==> src/rtl/host_cmd_decoder.sv <==
// Framed host write-command decoder: HEADER, ADDR, data bytes (MSB first), XOR checksum -> register bank.
// Optional ack back-channel enabled by defining HOST_CMD_ACK_EN.
module host_cmd_decoder #(
  parameter int unsigned NUM_REGS   = 8,
  parameter int unsigned REG_BYTES  = 1,
  parameter logic [7:0]  HEADER     = 8'hFF,
  parameter int unsigned CLK_FREQ   = 200_000_000,
  parameter int unsigned TIMEOUT_US = 100,
  parameter logic [NUM_REGS*REG_BYTES*8-1:0] RESET_VALUES = (NUM_REGS*REG_BYTES*8)'(10)
) (
  input  logic                            clk,
  input  logic                            rst_n,
  input  logic [7:0]                      data_rx,
  input  logic                            rx_done,
  output logic [NUM_REGS*REG_BYTES*8-1:0] regs_flat,
  output logic [NUM_REGS-1:0]             reg_wr_stb,
  output logic                            frame_err,
  output logic [15:0]                     err_cnt,
  output logic                            busy
`ifdef HOST_CMD_ACK_EN
  ,
  output logic [7:0]                      ack_data,
  output logic                            ack_valid,
  input  logic                            ack_ready
`endif
);

  localparam int unsigned RW     = 8 * REG_BYTES;
  localparam int unsigned BANK_W = NUM_REGS * RW;
  localparam int unsigned TO_CYC = CLK_FREQ / 1_000_000 * TIMEOUT_US;
  localparam int unsigned TO_W   = $clog2(TO_CYC + 1);
  localparam int unsigned IDX_W  = (REG_BYTES > 1) ? $clog2(REG_BYTES) : 1;

  typedef enum logic [1:0] {S_IDLE, S_ADDR, S_DATA, S_CSUM} state_t;

  state_t             r_state, w_state_nxt;
  logic [7:0]         r_addr;
  logic [7:0]         r_xor;
  logic [RW-1:0]      r_shadow;
  logic [IDX_W-1:0]   r_idx;
  logic [TO_W-1:0]    r_to_cnt;
  logic [BANK_W-1:0]  r_regs;
  logic [NUM_REGS-1:0] r_stb;
  logic               r_err;
  logic [15:0]        r_err_cnt;
  logic               r_busy;
  logic               w_commit;
  logic               w_err;
  logic               w_to_hit;

  always_ff @(posedge clk or negedge rst_n) begin
    if (!rst_n) r_state <= S_IDLE;
    else        r_state <= w_state_nxt;
  end

  // Next state plus commit/reject decisions; an arriving byte beats a same-cycle timeout.
  always_comb begin
    w_state_nxt = r_state;
    w_commit    = 1'b0;
    w_err       = 1'b0;
    w_to_hit    = (r_to_cnt == TO_W'(TO_CYC));
    case (r_state)
      S_IDLE: if (rx_done && data_rx == HEADER) w_state_nxt = S_ADDR;
      S_ADDR: if (rx_done) w_state_nxt = S_DATA;
      S_DATA: if (rx_done && r_idx == IDX_W'(REG_BYTES - 1)) w_state_nxt = S_CSUM;
      S_CSUM: begin
        if (rx_done) begin
          w_state_nxt = S_IDLE;
          if (data_rx == r_xor && r_addr < 8'(NUM_REGS)) w_commit = 1'b1;
          else                                           w_err    = 1'b1;
        end
      end
      default: w_state_nxt = S_IDLE;
    endcase
    if (r_state != S_IDLE && !rx_done && w_to_hit) begin
      w_state_nxt = S_IDLE;
      w_err       = 1'b1;
    end
  end

  // Frame datapath: address latch, shadow shift, running checksum, inter-byte timer.
  always_ff @(posedge clk or negedge rst_n) begin
    if (!rst_n) begin
      r_addr   <= '0;
      r_xor    <= '0;
      r_shadow <= '0;
      r_idx    <= '0;
      r_to_cnt <= '0;
    end else begin
      if (r_state == S_IDLE || rx_done) r_to_cnt <= '0;
      else if (!w_to_hit)               r_to_cnt <= r_to_cnt + TO_W'(1);
      if (rx_done && r_state == S_ADDR) begin
        r_addr <= data_rx;
        r_xor  <= data_rx;
        r_idx  <= '0;
      end
      if (rx_done && r_state == S_DATA) begin
        r_shadow <= RW'({r_shadow, data_rx});
        r_xor    <= r_xor ^ data_rx;
        r_idx    <= r_idx + IDX_W'(1);
      end
    end
  end

  // Register bank, write strobes and error bookkeeping.
  always_ff @(posedge clk or negedge rst_n) begin
    if (!rst_n) begin
      r_regs    <= RESET_VALUES;
      r_stb     <= '0;
      r_err     <= 1'b0;
      r_err_cnt <= '0;
      r_busy    <= 1'b0;
    end else begin
      r_stb  <= '0;
      r_err  <= w_err;
      r_busy <= (w_state_nxt != S_IDLE);
      for (int unsigned k = 0; k < NUM_REGS; k++) begin
        if (w_commit && r_addr == 8'(k)) begin
          r_regs[k*RW +: RW] <= r_shadow;
          r_stb[k]           <= 1'b1;
        end
      end
      if (w_err && r_err_cnt != 16'hFFFF) r_err_cnt <= r_err_cnt + 16'd1;
    end
  end

  assign regs_flat  = r_regs;
  assign reg_wr_stb = r_stb;
  assign frame_err  = r_err;
  assign err_cnt    = r_err_cnt;
  assign busy       = r_busy;

`ifdef HOST_CMD_ACK_EN
  logic [7:0] r_ack_data;
  logic       r_ack_valid;

  // A newer ack overwrites a pending one, taking priority over the handshake clear.
  always_ff @(posedge clk or negedge rst_n) begin
    if (!rst_n) begin
      r_ack_data  <= '0;
      r_ack_valid <= 1'b0;
    end else if (w_commit || w_err) begin
      r_ack_data  <= w_commit ? 8'hAC : 8'hEC;
      r_ack_valid <= 1'b1;
    end else if (r_ack_valid && ack_ready) begin
      r_ack_valid <= 1'b0;
    end
  end

  assign ack_data  = r_ack_data;
  assign ack_valid = r_ack_valid;
`endif

endmodule
==> config.mk <==
export PLATFORM = asap7
export DESIGN_NAME = host_cmd_decoder
export DESIGN_NICKNAME = d
export VERILOG_FILES = /design/src/rtl/host_cmd_decoder.sv
export SDC_FILE = /design/constraint.sdc
export NUM_CORES = 1
export LEC_CHECK = 0
export ABC_AREA = 1
export BUFFER_PORTS_ARGS = -buffer_cell BUFx3_ASAP7_75t_R
export CAP_MARGIN = 20
export CORE_UTILIZATION = 30
export CORNER = BC
export CTS_BUF_LIST = BUFx8_ASAP7_75t_R
export CTS_CLUSTER_DIAMETER = 8
export DETAILED_ROUTE_END_ITERATION = 8
export GPL_TIMING_DRIVEN = 0
export SETUP_SLACK_MARGIN = 10.0
export SYNTH_ARGS = -nofsm -noshare
export SYNTH_HDL_FRONTEND = slang
export SYNTH_SLANG_ARGS = --single-unit
==> constraint.sdc <==
# times in ps, capacitances in fF
create_clock -name clk -period 345 [get_ports clk]
set_clock_uncertainty 5 [all_clocks]
set_input_delay 69 -clock clk [delete_from_list [all_inputs] [get_ports clk]]
set_output_delay 69 -clock clk [all_outputs]
set_load 0.5 [all_outputs]
==> results by group <==
Status
  – Outcome: completed

Power
  – Leak: 64.82 nW
  – Design Power: 0.001863 W
  – PD cells: 14,490 mW/mm2
  – Max VDD drop: 4.092 mV

Setup path
  – FF-to-FF setup slack: 94 ps
  – CP endpoint kind: flop
  – Worst Setup Start Kind: flop
  – Reg-to-Reg Start: r_state[1]
  – Max Fanout on Critical Path: 10
  – CP startpoint: r_state[1]
  – Worst setup path end: err_cnt[14]
  – Crit path DAT: 278 ps
  – CP Class: reg2reg
  – Reg-to-reg endpoint: err_cnt[14]
  – CP Data Required Time: 372 ps
  – R2R cell count: 8

CTS
  – TritonCTS Buffers: 17
  – Worst-path clk slew: 12 ps
  – Post-CTS setup buffers: 0
  – CTS resizes: 0
  – Clk Latency, worst-skew pair: 48 ps
  – Hold_buf cts: 0
  – CTS tree: done
  – Root Driver: BUFx8
  – CTS sink count: 132
  – H-Tree Depth: 4
  – Clk buf depth: 2

Drt
  – WL per Instance: 1.911 um
  – DRC viols: 0
  – Vias per Instance: 6.162
  – Final wirelength: 2.161 mm
  – DR iter-0 viols: 114
  – Post-DRT Antenna Nets: 0
  – Drt pass-1 iters: 4
  – DR vias: 6,969

Timing
  – Max Slew Vio Count: 0
  – Final Cycle Share: 72.82%
  – Slew headroom: 52.78%
  – Fin crit period: 251.2 ps
  – Worst Tran Pin Value: 151.1 ps
  – F_max: 3.980 GHz
  – Final hold vios: 0
  – Final setup fails: 0
  – Setup TNS: 0 ps
  – Hold slack: 26.97 ps
  – RSZ-0062 raised after global routing: false

GRT
  – GRT overflow: 0
  – Gr usage total: 6.277%
  – Pin count of the biggest net entering global routing: 49
  – Vias in the first global route: 6,446
  – First-pass GRT wire length: 3.410 mm

Floorplan
  – Starting density of the core: 30.28%
  – # IOs: 101
  – Die Span Y: 20.77 um
  – Die width: 20.77 um
  – DIE AREA: 431.5 um2
  – Core area: 349.1 um2
  – Rows: 69

Layout
  – Layout fillers: 1,753
  – Syn-to-layout area delta: 21.62%
  – Final core utilization: 36.83%
  – Antenna diode count: 0
  – Share of layout cells above drive strength 1: 21.45%
  – Layout net count: 995

Placement
  – Post-DP HPWL: 1.642 mm
  – Port Buf Inserts: 100
  – Gpl congestion: 0.5370

Yosys
  – Synth Instances: 732
  – Syn avg cell area: 0.1444 um2
  – Yosys warns: 1
  – Cell taking the most area after synthesis: DFFASRHQNx1
  – Area of the mapped netlist: 105.7 um2
  – Seq cells post-synth: 132
  – Post-synthesis cell type count: 27
  – Largest cells by area after synthesis: DFFASRHQNx1 47%, OAI21x1 12%, INVx1 5.9%, NAND2x1 5.6%, NAND3x1 5.6%
  – Post-synthesis sequential area ratio: 47.33%
  – Area share of the largest cell type after synthesis: 47.33%

Flow run
  – Max Cap Viol: 0

Hold path
  – Hold WC Path Type: in2async
-- area by class of cell --
cell class	count	area (um2)	share of cell area, %
Inverter	147	6.488	5.046
Multi-Input combinational cell	423	46.61	36.25
Tie cell	132	5.774	4.490
Sequential cell	132	50.04	38.92
Tap cell	138	4.024	3.130
Clock inverter	10	0.5686	0.4422
Clock buffer	18	3.149	2.449
Buffer	29	2.537	1.973
Timing Repair Buffer	102	9.390	7.302
-- power breakdown --
group / leakage [nW] / internal (W) / switching (W)
clock network: 3.05 / 0.000243 / 0.000212
logic: 47.9 / 0.000309 / 0.000492
registers: 13.9 / 0.000532 / 0.0000746
total: 64.8 / 0.00108 / 0.000779
-- layout by cell type (no fill, tap or decap), types with 12 or more instances in the layout --
cell type / n
BUFx3: 105
AND3x1: 33
NOR2x1: 64
AND2x2: 12
INVx1: 146
BUFx8: 18
NAND3x1: 37
BUFx2: 18
AO21x1: 25
OAI21x1: 109
XOR2x2: 18
DFFASRHQNx1: 132
NAND2x1: 68
TIEHIx1: 132
AOI21x1: 14
-- per-stage QoR --
| stage | setup WS (ps) | cell area [um2] | cells |
|---|---|---|---|
| floorplan | 112.4 | 111.5 | 863 |
| CTS | 97.68 | 128.6 | 1131 |
| global route | 89.28 | 128.6 | 1131 |
| global placement | 80.43 | 124.2 | 1101 |
| detailed placement | 79.50 | 124.9 | 1103 |
| finish | 93.76 | 128.6 | 1131 |
-- logic make-up (layout without fill, tap and decap cells) --
logic type	count (synthesis)	in the layout	share of synthesized area, %
other	1	132	0.04137
AO/OA/AOI/OAI	163	163	17.49
XOR/XNOR	18	18	2.731
AND/OR/NAND/NOR	242	242	23.87
flip-flops	132	132	47.33
buffers and inverters	176	306	8.537
-- worst min-delay path by stage --
stage,startpoint,endpoint,slack [ps],cells past startpoint
2_1_floorplan,err_cnt[15],err_cnt[15],31,1
3_3_place_gp,err_cnt[15],err_cnt[15],32,1
3_5_place_dp,err_cnt[15],err_cnt[15],32,1
4_1_cts,rst_n,regs_flat[19],29,1
5_1_grt,rst_n,regs_flat[19],27,1
6_report,rst_n,regs_flat[19],27,1
-- worst max-delay path, stage by stage, from the launching register on --
cell,delay [ps]
DFFASRHQNx1,60
INVx1,22
OA21x2,29
NAND2x1,14
NOR3x1,21
OAI21x1,34
BUFx6f,25
NAND2x1,9
NAND2x1,10
-- cell usage after synthesis --
master       count
AND2x2          12
AND3x1          33
AND4x1           6
AO21x1          25
AO221x1          8
AOI211x1         1
AOI21x1         14
BUFx2           18
BUFx3            5
BUFx4            2
BUFx6f           4
DFFASRHQNx1    132
INVx1          143
INVx2            4
NAND2x1         68
NAND2x2          5
NAND3x1         37
NAND3x2          2
NOR2x1          64
NOR2x2           5
NOR3x1           4
OA21x2           6
OAI21x1        109
OR2x2            5
OR3x1            1
TIEHIx1          1
XOR2x2          18
-- flip-flops by register name, summed over array words and instances (netlist names), 2 cells and up --
| name | flops |
|---|---|
| r_state | 2 |
| r_addr | 8 |
| err_cnt | 16 |
| regs_flat | 64 |
| r_xor | 8 |
| r_shadow | 8 |
| r_to_cnt | 15 |
| reg_wr_stb | 8 |
-- metal layers --
layer	share of wire, %	vias to the layer above	routed length (um)	track usage, %
M7	0	-	0	0
M6	0	0	0	0
M5	3.5	0	76	2.125
M4	7.0	65	152	2.201
M3	49	287	1050	12.19
M2	41	3952	881	14.29
M1	-	2665	-	-
(Power assumes the default switching activity.)
